`src/rtl/nibble_deframer_pkg.sv`:
```
// Shared constants and FSM encoding for the nibble deframer.
package nibble_deframer_pkg;
   localparam int unsigned NIBBLES  = 6;
   localparam int unsigned SAMPLE_W = 24;
   localparam int unsigned NIB_W    = 4;
   localparam int unsigned CNT_W    = 16;

   typedef enum logic {
      StHunt    = 1'b0,
      StCollect = 1'b1
   } state_e;
endpackage

```
`src/rtl/nibble_deframer_chan.sv`:
```
// One channel: nibble accumulator, sticky err2 flag and last-good hold concealment.
module nibble_deframer_chan
   import nibble_deframer_pkg::*;
(
   input  logic                i_clk,
   input  logic                i_reset,
   input  logic                i_start,
   input  logic                i_shift,
   input  logic                i_complete,
   input  logic [NIB_W-1:0]    i_nib,
   input  logic                i_err2,
   output logic [SAMPLE_W-1:0] o_data
);
   logic [SAMPLE_W-1:0] r_acc, r_last_good, r_data, w_acc_next;
   logic                r_bad, w_bad_next;

   always_comb begin
      w_acc_next = r_acc;
      w_bad_next = r_bad;
      if (i_start) begin
         w_acc_next = {{(SAMPLE_W-NIB_W){1'b0}}, i_nib};
         w_bad_next = i_err2;
      end else if (i_shift) begin
         w_acc_next = {r_acc[SAMPLE_W-NIB_W-1:0], i_nib};
         w_bad_next = r_bad | i_err2;
      end
   end

   always_ff @(posedge i_clk) begin
      if (i_reset) begin
         r_acc       <= '0;
         r_bad       <= 1'b0;
         r_last_good <= '0;
         r_data      <= '0;
      end else begin
         r_acc <= w_acc_next;
         r_bad <= w_bad_next;
         // A damaged sample is replaced by the most recent clean one.
         if (i_complete) begin
            if (!w_bad_next) begin
               r_data      <= w_acc_next;
               r_last_good <= w_acc_next;
            end else begin
               r_data <= r_last_good;
            end
         end
      end
   end

   assign o_data = r_data;
endmodule

```
`src/rtl/sat_counter.sv`:
```
// Statistics counter that adds 0..2 per cycle and sticks at all-ones.
module sat_counter #(
   parameter int unsigned CNT_W = 16
) (
   input  logic             i_clk,
   input  logic             i_reset,
   input  logic [1:0]       i_inc,
   output logic [CNT_W-1:0] o_count
);
   logic [CNT_W-1:0] r_count;
   logic [CNT_W:0]   w_sum;

   assign w_sum   = {1'b0, r_count} + (CNT_W+1)'(i_inc);
   assign o_count = r_count;

   always_ff @(posedge i_clk) begin
      if (i_reset) begin
         r_count <= '0;
      end else if (w_sum[CNT_W]) begin
         r_count <= '1;
      end else begin
         r_count <= w_sum[CNT_W-1:0];
      end
   end
endmodule

```
`src/rtl/nibble_deframer.sv`:
```
// Reassembles framed nibble pairs into 24-bit stereo samples with error statistics.
module nibble_deframer #(
   parameter int unsigned NIBBLES = nibble_deframer_pkg::NIBBLES,
   parameter int unsigned CNT_W   = nibble_deframer_pkg::CNT_W
) (
   input  logic                                  i_clk,
   input  logic                                  i_reset,
   input  logic                                  i_nib_valid,
   input  logic                                  i_sof,
   input  logic [nibble_deframer_pkg::NIB_W-1:0] i_nib_left,
   input  logic [nibble_deframer_pkg::NIB_W-1:0] i_nib_right,
   input  logic                                  i_err1_left,
   input  logic                                  i_err1_right,
   input  logic                                  i_err2_left,
   input  logic                                  i_err2_right,
   input  logic                                  i_write_ready,
   output logic                                  o_write,
   output logic [nibble_deframer_pkg::SAMPLE_W-1:0] o_writedata_left,
   output logic [nibble_deframer_pkg::SAMPLE_W-1:0] o_writedata_right,
   output logic [CNT_W-1:0]                      o_cnt_corr,
   output logic [CNT_W-1:0]                      o_cnt_uncorr,
   output logic [CNT_W-1:0]                      o_cnt_overrun,
   output logic [CNT_W-1:0]                      o_cnt_misalign
);
   import nibble_deframer_pkg::*;

   localparam int unsigned IDX_W = $clog2(NIBBLES + 1);

   state_e           r_state, w_state_next;
   logic [IDX_W-1:0] r_index, w_index_next;
   logic             r_pending;
   logic             w_accept, w_start, w_shift, w_complete, w_misalign, w_write;
   logic [1:0]       w_inc_corr, w_inc_uncorr, w_inc_overrun, w_inc_misalign;

   always_comb begin
      w_state_next = r_state;
      w_index_next = r_index;
      w_accept     = 1'b0;
      w_start      = 1'b0;
      w_shift      = 1'b0;
      w_misalign   = 1'b0;
      w_complete   = 1'b0;
      if (i_nib_valid) begin
         unique case (r_state)
            StHunt: begin
               if (i_sof) begin
                  w_accept     = 1'b1;
                  w_start      = 1'b1;
                  w_index_next = IDX_W'(1);
                  w_state_next = StCollect;
               end
            end
            StCollect: begin
               w_accept = 1'b1;
               if (i_sof) begin
                  w_start      = 1'b1;
                  w_misalign   = (r_index != '0);
                  w_index_next = IDX_W'(1);
               end else begin
                  w_shift      = 1'b1;
                  w_index_next = r_index + IDX_W'(1);
               end
            end
            default: ;
         endcase
         if (w_accept && (w_index_next == IDX_W'(NIBBLES))) begin
            w_complete   = 1'b1;
            w_index_next = '0;
         end
      end
   end

   always_ff @(posedge i_clk) begin
      if (i_reset) begin
         r_state   <= StHunt;
         r_index   <= '0;
         r_pending <= 1'b0;
      end else begin
         r_state <= w_state_next;
         r_index <= w_index_next;
         if (w_complete) begin
            r_pending <= 1'b1;
         end else if (w_write) begin
            r_pending <= 1'b0;
         end
      end
   end

   // Gated by reset so no transfer is signalled before pending has been cleared.
   assign w_write = r_pending & i_write_ready & ~i_reset;
   assign o_write = w_write;

   assign w_inc_corr     = w_accept ? (2'(i_err1_left) + 2'(i_err1_right)) : 2'd0;
   assign w_inc_uncorr   = w_accept ? (2'(i_err2_left) + 2'(i_err2_right)) : 2'd0;
   assign w_inc_overrun  = {1'b0, w_complete & r_pending & ~w_write};
   assign w_inc_misalign = {1'b0, w_misalign};

   nibble_deframer_chan u_chan_left (
      .i_clk      (i_clk),
      .i_reset    (i_reset),
      .i_start    (w_start),
      .i_shift    (w_shift),
      .i_complete (w_complete),
      .i_nib      (i_nib_left),
      .i_err2     (i_err2_left),
      .o_data     (o_writedata_left)
   );

   nibble_deframer_chan u_chan_right (
      .i_clk      (i_clk),
      .i_reset    (i_reset),
      .i_start    (w_start),
      .i_shift    (w_shift),
      .i_complete (w_complete),
      .i_nib      (i_nib_right),
      .i_err2     (i_err2_right),
      .o_data     (o_writedata_right)
   );

   sat_counter #(.CNT_W(CNT_W)) u_cnt_corr (
      .i_clk   (i_clk),
      .i_reset (i_reset),
      .i_inc   (w_inc_corr),
      .o_count (o_cnt_corr)
   );

   sat_counter #(.CNT_W(CNT_W)) u_cnt_uncorr (
      .i_clk   (i_clk),
      .i_reset (i_reset),
      .i_inc   (w_inc_uncorr),
      .o_count (o_cnt_uncorr)
   );

   sat_counter #(.CNT_W(CNT_W)) u_cnt_overrun (
      .i_clk   (i_clk),
      .i_reset (i_reset),
      .i_inc   (w_inc_overrun),
      .o_count (o_cnt_overrun)
   );

   sat_counter #(.CNT_W(CNT_W)) u_cnt_misalign (
      .i_clk   (i_clk),
      .i_reset (i_reset),
      .i_inc   (w_inc_misalign),
      .o_count (o_cnt_misalign)
   );
endmodule

```
`config.mk`:
```
export PLATFORM = asap7
export DESIGN_NAME = nibble_deframer
export DESIGN_NICKNAME = d
export VERILOG_FILES = /design/src/rtl/nibble_deframer_pkg.sv /design/src/rtl/nibble_deframer_chan.sv /design/src/rtl/sat_counter.sv /design/src/rtl/nibble_deframer.sv
export SDC_FILE = /design/constraint.sdc
export NUM_CORES = 1
export LEC_CHECK = 0
export BUFFER_PORTS_ARGS = -buffer_cell BUFx3_ASAP7_75t_R
export CORE_MARGIN = 1.5
export CORE_UTILIZATION = 30
export CORNER = BC
export DETAILED_ROUTE_END_ITERATION = 7
export GPL_ROUTABILITY_DRIVEN = 0
export HOLD_SLACK_MARGIN = 8.0
export MAX_ROUTING_LAYER = M5
export SETUP_SLACK_MARGIN = 40.0
export SYNTH_ARGS = -nofsm -noshare
export SYNTH_HDL_FRONTEND = slang
export SYNTH_SLANG_ARGS = --single-unit
```
`constraint.sdc`:
```
# times in ps, capacitances in fF
create_clock -name i_clk -period 518 [get_ports i_clk]
set_clock_uncertainty 10 [all_clocks]
set_input_delay 103.6 -clock i_clk [delete_from_list [all_inputs] [get_ports i_clk]]
set_output_delay 103.6 -clock i_clk [all_outputs]
set_load 1 [all_outputs]
```
==> results of run 1 <==
[registers in the layout, indices dropped and copies added, names as in the netlist, 3 cells and up]
register	cells
r_index	3
u_chan_left.r_acc	24
u_chan_left.r_last_good	24
u_chan_right.r_acc	24
u_chan_right.r_last_good	24
u_cnt_corr.o_count	16
u_cnt_misalign.o_count	16
u_cnt_overrun.o_count	16
u_cnt_uncorr.o_count	16
[synth_stat cells]
| cell type | number | area, um2 |
|---|---|---|
| OR5x1 | 13 | 1.516 |
| INVx1 | 124 | 5.424 |
| OA21x2 | 11 | 1.123 |
| BUFx2 | 40 | 2.916 |
| XOR2x2 | 2 | 0.3208 |
| OAI21x1 | 17 | 1.983 |
| OR4x1 | 21 | 2.143 |
| OA211x2 | 48 | 5.599 |
| OA22x2 | 42 | 6.124 |
| FAx1 | 2 | 0.4082 |
| NAND2x1 | 64 | 5.599 |
| AOI21x1 | 50 | 5.832 |
| AO221x1 | 2 | 0.2916 |
| AOI211x1 | 10 | 1.750 |
| DFFHQNx1 | 167 | 48.70 |
| OR2x2 | 9 | 0.7873 |
| XNOR2x2 | 34 | 5.453 |
| AND2x2 | 14 | 1.225 |
| BUFx4f | 1 | 0.1166 |
| BUFx3 | 5 | 0.4374 |
| OR3x1 | 32 | 2.799 |
| BUFx6f | 5 | 0.7290 |
| AND3x1 | 14 | 1.225 |
| NOR2x1 | 56 | 4.899 |
| AO21x1 | 6 | 0.5249 |
[power by group]
| group | total [uW] | leakage (uW) | switching [uW] | internal [uW] |
|---|---|---|---|---|
| Sequential | 492 | 0.0275 | 2.21 | 490 |
| Clock | 462 | 0.00500 | 217 | 245 |
| Combinational | 41.8 | 0.0504 | 26.9 | 14.9 |
| Total | 996 | 0.0829 | 246 | 750 |
[final timing paths]
path / endpoint / cells past startpoint / start / slack, ps
min: u_cnt_corr.o_count[15] / 1 / u_cnt_corr.o_count[15] / 33
max reg2reg: u_cnt_corr.o_count[1] / 8 / r_state / 172
max: u_cnt_corr.o_count[1] / 10 / i_nib_valid / 159
min reg2reg: u_cnt_corr.o_count[15] / 1 / u_cnt_corr.o_count[15] / 33
[worst reg2reg max path, stage by stage, from the launching register on]
cell,delay (ps)
DFFHQNx1,54
AOI21x1,24
AND3x1,27
FAx1,28
OR4x1,41
OR4x1,37
OR5x1,56
OR2x2,41
AOI21x1,15
[per-layer routing]
metal	routed length, um	share of wire
M3	1008	0.47
M2	914	0.43
M7	0	0
M6	0	0
M5	78	0.037
M4	131	0.061
[area by class of cell]
type | instances | area (um2) | share of cell area
timing repair buffer | 137 | 11.98 | 0.09528
inverter | 124 | 5.424 | 0.04312
clock inverter | 12 | 1.895 | 0.01507
clock buffer | 20 | 4.155 | 0.03304
sequential | 167 | 48.70 | 0.3872
multi-input combinational | 447 | 49.60 | 0.3943
tap | 138 | 4.024 | 0.03199
[logic make-up after synthesis]
group                    count (synthesis)
AO/OA/AOI/OAI                          186
adder cells (fa/ha/maj)                  2
XOR/XNOR                                36
flip-flops                             167
AND/OR/NAND/NOR                        223
buffers and inverters                  175
[stage by stage]
step           instances  utilization  power, uW  area [um2]  hold slack (ps)
2_1_floorplan        789            -      543.0       107.9            30.27
3_3_place_gp        1013       0.3391      551.4       119.7            32.30
3_5_place_dp        1013       0.3391      551.5       119.7            32.50
4_1_cts             1045       0.3562       1005       125.8            32.68
5_1_grt             1045       0.3562       1020       125.8            33.95
6_report            1045       0.3562      995.9       125.8            32.71
==> results_dict.tcl, run 1 <==
set metrics [dict create \
    worst_pin_slew_ps 193.3 \
    grt_pass1_wl_mm 3.385 \
    final_common_cell "DFFHQNx1" \
    path_buf_inv 2 \
    slowest_delay_ps 56 \
    crit_type "input pin to flop" \
    p_per_area_mw_per_mm2 7918 \
    startpoint_type "input pin" \
    clk_pin_slew_ps 14 \
    hold_class "flop to flop" \
    cts_tree "done" \
    synth_nets 808 \
    relSlewSlack 0.3961 \
    ant_nets 0 \
    die_area_um2 482.5 \
    wire_per_inst_um 2.041 \
    area_delta_synth_final_pct 16.55 \
    grt_pass1_vias 6668 \
    drive_gt1_frac 0.3627 \
    io_buffers 129 \
    use_m4 0.02353 \
    die_h_um 21.97 \
    initialDrtViolationCount 122 \
    required_ps 556 \
    n_fill_cell 1690 \
    synth_fa_ha_area_frac 0.003783 \
    min_period_ps 358.5 \
    viasPerCell 6.613 \
    hold_viol 0 \
    synth_compound_area_frac 0.2152 \
    grtUsagem3 0.1058 \
    grt-busiest-layer "M2" \
    netlist_area_um2 107.9 \
    clock_latency_ps 65 \
    dp_slack_ps 99.42 \
    die_x_um 21.97 \
    m2_usage 0.1201 \
    start_util 0.3056 \
    worstPathMaxFanout 10 \
    wl_mm 2.133 \
    cts-buffers-inserted 17 \
    dr.pass1.iters 3 \
    htree_levels 4 \
    maxCapViolations 0 \
    worstPathArrival_ps 397 \
    setup_slack_ps 159.5 \
    worst_setup_path_end_kind "flop" \
    layout_worst_path_cycle_share 0.6922 \
    synth_comb_area_leader "compound AO/OA/AOI/OAI gates" \
    yosysUniqueCellTypes 25 \
    synth_xor_area_frac 0.05350 \
    n_antenna_cell 0 \
    fin_tns_setup_ps 0 \
    dp_hpwl_mm 1.495 \
    fmax_ghz 2.789 \
    rsz0062_at_grt "no" \
    clockRootBuffer "BUFx4" \
    power.leakage_uw 0.08290 \
    yosys_warnings 1 \
    cts_resized 0 \
    yosysSeqAreaShare 0.4512 \
    core-area_um2 353.1 \
    worstPathCellList "BUFx3, INVx1, AOI21x1, AND3x1, FAx1, OR4x1, OR4x1, OR5x1, OR2x2, AOI21x1" \
    syn_avg_cell_area_um2 0.1368 \
    clock_sink_count 167 \
    vias 6911 \
    rows 69 \
    grt_max_degree 61 \
    num-nets-final 913 \
    track_usage 0.07100 \
    ir_drop_uv 3181 \
    synthSimpleGateAreaFrac 0.1871 \
    synth_seq_cells 167 \
    top_level_ports 130 \
    maxSlewViolCount 0 \
    status "finished, final reports clean" \
    clk_path_buf_depth 2 \
    slowest_stage "OR5x1" \
    setup-violations-final 0 \
    syn_inst 789 \
    critPathTopFamily "simple AND/OR/NAND/NOR gates" \
    final_cell_mix "DFFHQNx1 (167), BUFx3 (137), INVx1 (124), NAND2x1 (64), NOR2x1 (56)" \
    ctsHoldBuffers 0 \
    globalRoute.totalOverflow 0 \
    drc 0 \
    cts_setup_buffers 0 \
]
No activity file was read; power rests on OpenSTA's default activity.
==> run 2, diff against run 1 <==
==> constraint.sdc (replaced) <==
# times in ps, capacitances in fF
create_clock -name i_clk -period 336 [get_ports i_clk]
set_clock_uncertainty 10 [all_clocks]
set_input_delay 67.2 -clock i_clk [delete_from_list [all_inputs] [get_ports i_clk]]
set_output_delay 67.2 -clock i_clk [all_outputs]
set_load 1 [all_outputs]
==> results_dict.tcl, run 2 (synthesis gave the netlist of run 1 again) <==
set metrics [dict create \
    status "finished, final reports clean" \
    relSlewSlack 0.4918 \
    required_ps 375 \
    die_x_um 21.97 \
    maxSlewViolCount 0 \
    core-area_um2 353.1 \
    final_common_cell "DFFHQNx1" \
    total_power_uw 1600 \
    crit_type "flop to flop" \
    ff2ff_setup_slack_ps 52 \
    die_h_um 21.97 \
    dr.pass1.iters 4 \
    p_per_area_mw_per_mm2 12400 \
    worst_pin_slew_ps 162.6 \
    setup_slack_ps 51.59 \
    drive_gt1_frac 0.3792 \
    wire_per_inst_um 2.067 \
    n_antenna_cell 0 \
    use_m4 0.02577 \
    final_cell_mix "DFFHQNx1 (167), BUFx3 (149), INVx1 (122), NAND2x1 (64), NOR2x1 (56)" \
    dp_slack_ps 0.4690 \
    initialDrtViolationCount 106 \
    clock_latency_ps 65 \
    grt_pass1_wl_mm 3.380 \
    clk_path_buf_depth 2 \
    drc 0 \
    fin_util 0.3654 \
    vias 6977 \
    p_sw_frac 0.2604 \
    maxCapViolations 0 \
    layout_worst_path_cycle_share 0.8465 \
    slowest_delay_ps 41 \
    worstPathArrival_ps 324 \
    m2_usage 0.1278 \
    cts_setup_buffers 0 \
    rsz0062_at_grt "no" \
    clock_sink_count 167 \
    viasPerCell 6.576 \
    grt_pass1_vias 6412 \
    grt-busiest-layer "M2" \
    p_clk_frac 0.482 \
    ant_nets 0 \
    min_period_ps 284.4 \
    globalRoute.totalOverflow 0 \
    top_level_ports 130 \
    n_fill_cell 1668 \
    ir_drop_uv 4881 \
    die_area_um2 482.5 \
    start_util 0.3056 \
    power_switching_uw 416.6 \
    htree_levels 4 \
    hold_path_depth 4 \
    fmax_ghz 3.516 \
    hold_class "input pin to flop" \
    area_delta_synth_final_pct 19.55 \
    dp_hpwl_mm 1.524 \
    hold_viol 0 \
    worst_setup_path_end_kind "flop" \
    power_frac_seq 0.474 \
    setup-violations-final 0 \
    r2r_end "u_cnt_corr.o_count[15]" \
    holdPathEnd "u_chan_right.r_acc[0]" \
    power.leakage_uw 0.08676 \
    rows 69 \
    clockRootBuffer "BUFx4" \
    startpoint_type "flop" \
    hp-start "i_nib_right[0]" \
    cts-buffers-inserted 17 \
    clk_pin_slew_ps 16 \
    r2r-start "r_state" \
    grt_max_degree 69 \
    p_comb_frac 0.044 \
    p_int_uw 1183 \
    ctsHoldBuffers 0 \
    cts_tree "done" \
    reg2reg_depth 9 \
    worstPathCellList "AOI21x1, AND3x1, FAx1, OR4x1, OR4x1, OR5x1, BUFx3, OR3x1, AOI21x1" \
    slowest_stage "DFFHQNx1" \
    wl_mm 2.193 \
    cts_resized 0 \
    num-nets-final 929 \
    io_buffers 129 \
    worstPathMaxFanout 8 \
    grtUsagem3 0.09965 \
    track_usage 0.07122 \
]
==> run 2: metrics by stage <==
| step | instance area, um2 | setup TNS (ps) | instances | hold WS, ps |
|---|---|---|---|---|
| 3_5_place_dp | 122.0 | 0 | 1029 | 32.00 |
| 5_1_grt | 129.0 | 0 | 1061 | 15.12 |
| 6_report | 129.0 | 0 | 1061 | 20.07 |
| 3_3_place_gp | 122.0 | 0 | 1029 | 31.69 |
| 2_1_floorplan | 108.4 | -317.5 | 789 | 30.27 |
| 4_1_cts | 128.9 | 0 | 1061 | 16.38 |
==> run 2: worst max path at each step <==
stage                               end  cells past startpoint  slack [ps]         from
3_5_place_dp   u_cnt_uncorr.o_count[14]                     11         0.5  i_nib_valid
5_1_grt          u_cnt_corr.o_count[15]                      9          41      r_state
4_1_cts        u_cnt_uncorr.o_count[15]                      9          49      r_state
3_3_place_gp   u_cnt_uncorr.o_count[14]                     11         0.6  i_nib_valid
2_1_floorplan     u_cnt_corr.o_count[0]                     13         -25  i_nib_valid
6_report         u_cnt_corr.o_count[15]                      9          52      r_state
==> run 2: layout make-up <==
cell class | count | area [um2] | share of cell area
flip-flops and latches | 167 | 48.70 | 0.3774
repair buffers | 153 | 13.91 | 0.1078
clock inverters | 13 | 2.683 | 0.02079
multi-input cells | 447 | 49.85 | 0.3864
well taps | 138 | 4.024 | 0.03119
inverters | 124 | 5.613 | 0.04351
clock buffers | 19 | 4.243 | 0.03289
==> run 2: critical path, delay by kind of cell, from the launching register on <==
family	cells	cell delay (ps)
simple gates	5	139
flops	1	41
compound gates	2	37
buf+inv	1	20
fa+ha+maj	1	18
==> run 2: power groups by stage <==
stage / logic, uW / clock network [uW] / registers [uW]
after floorplan: 55.0 / 0 / 783
after global placement: 70.9 / 0 / 784
after detailed placement: 70.9 / 0 / 784
after CTS: 71.1 / 785 / 759
after global routing: 74.2 / 805 / 758
final: 70.2 / 771 / 758
==> run 2: metal layers <==
metal	vias up	routed length [um]
M3	260	1000
M5	0	74
M7	-	0
M2	3779	958
M6	0	0
M4	80	158
M1	2858	-
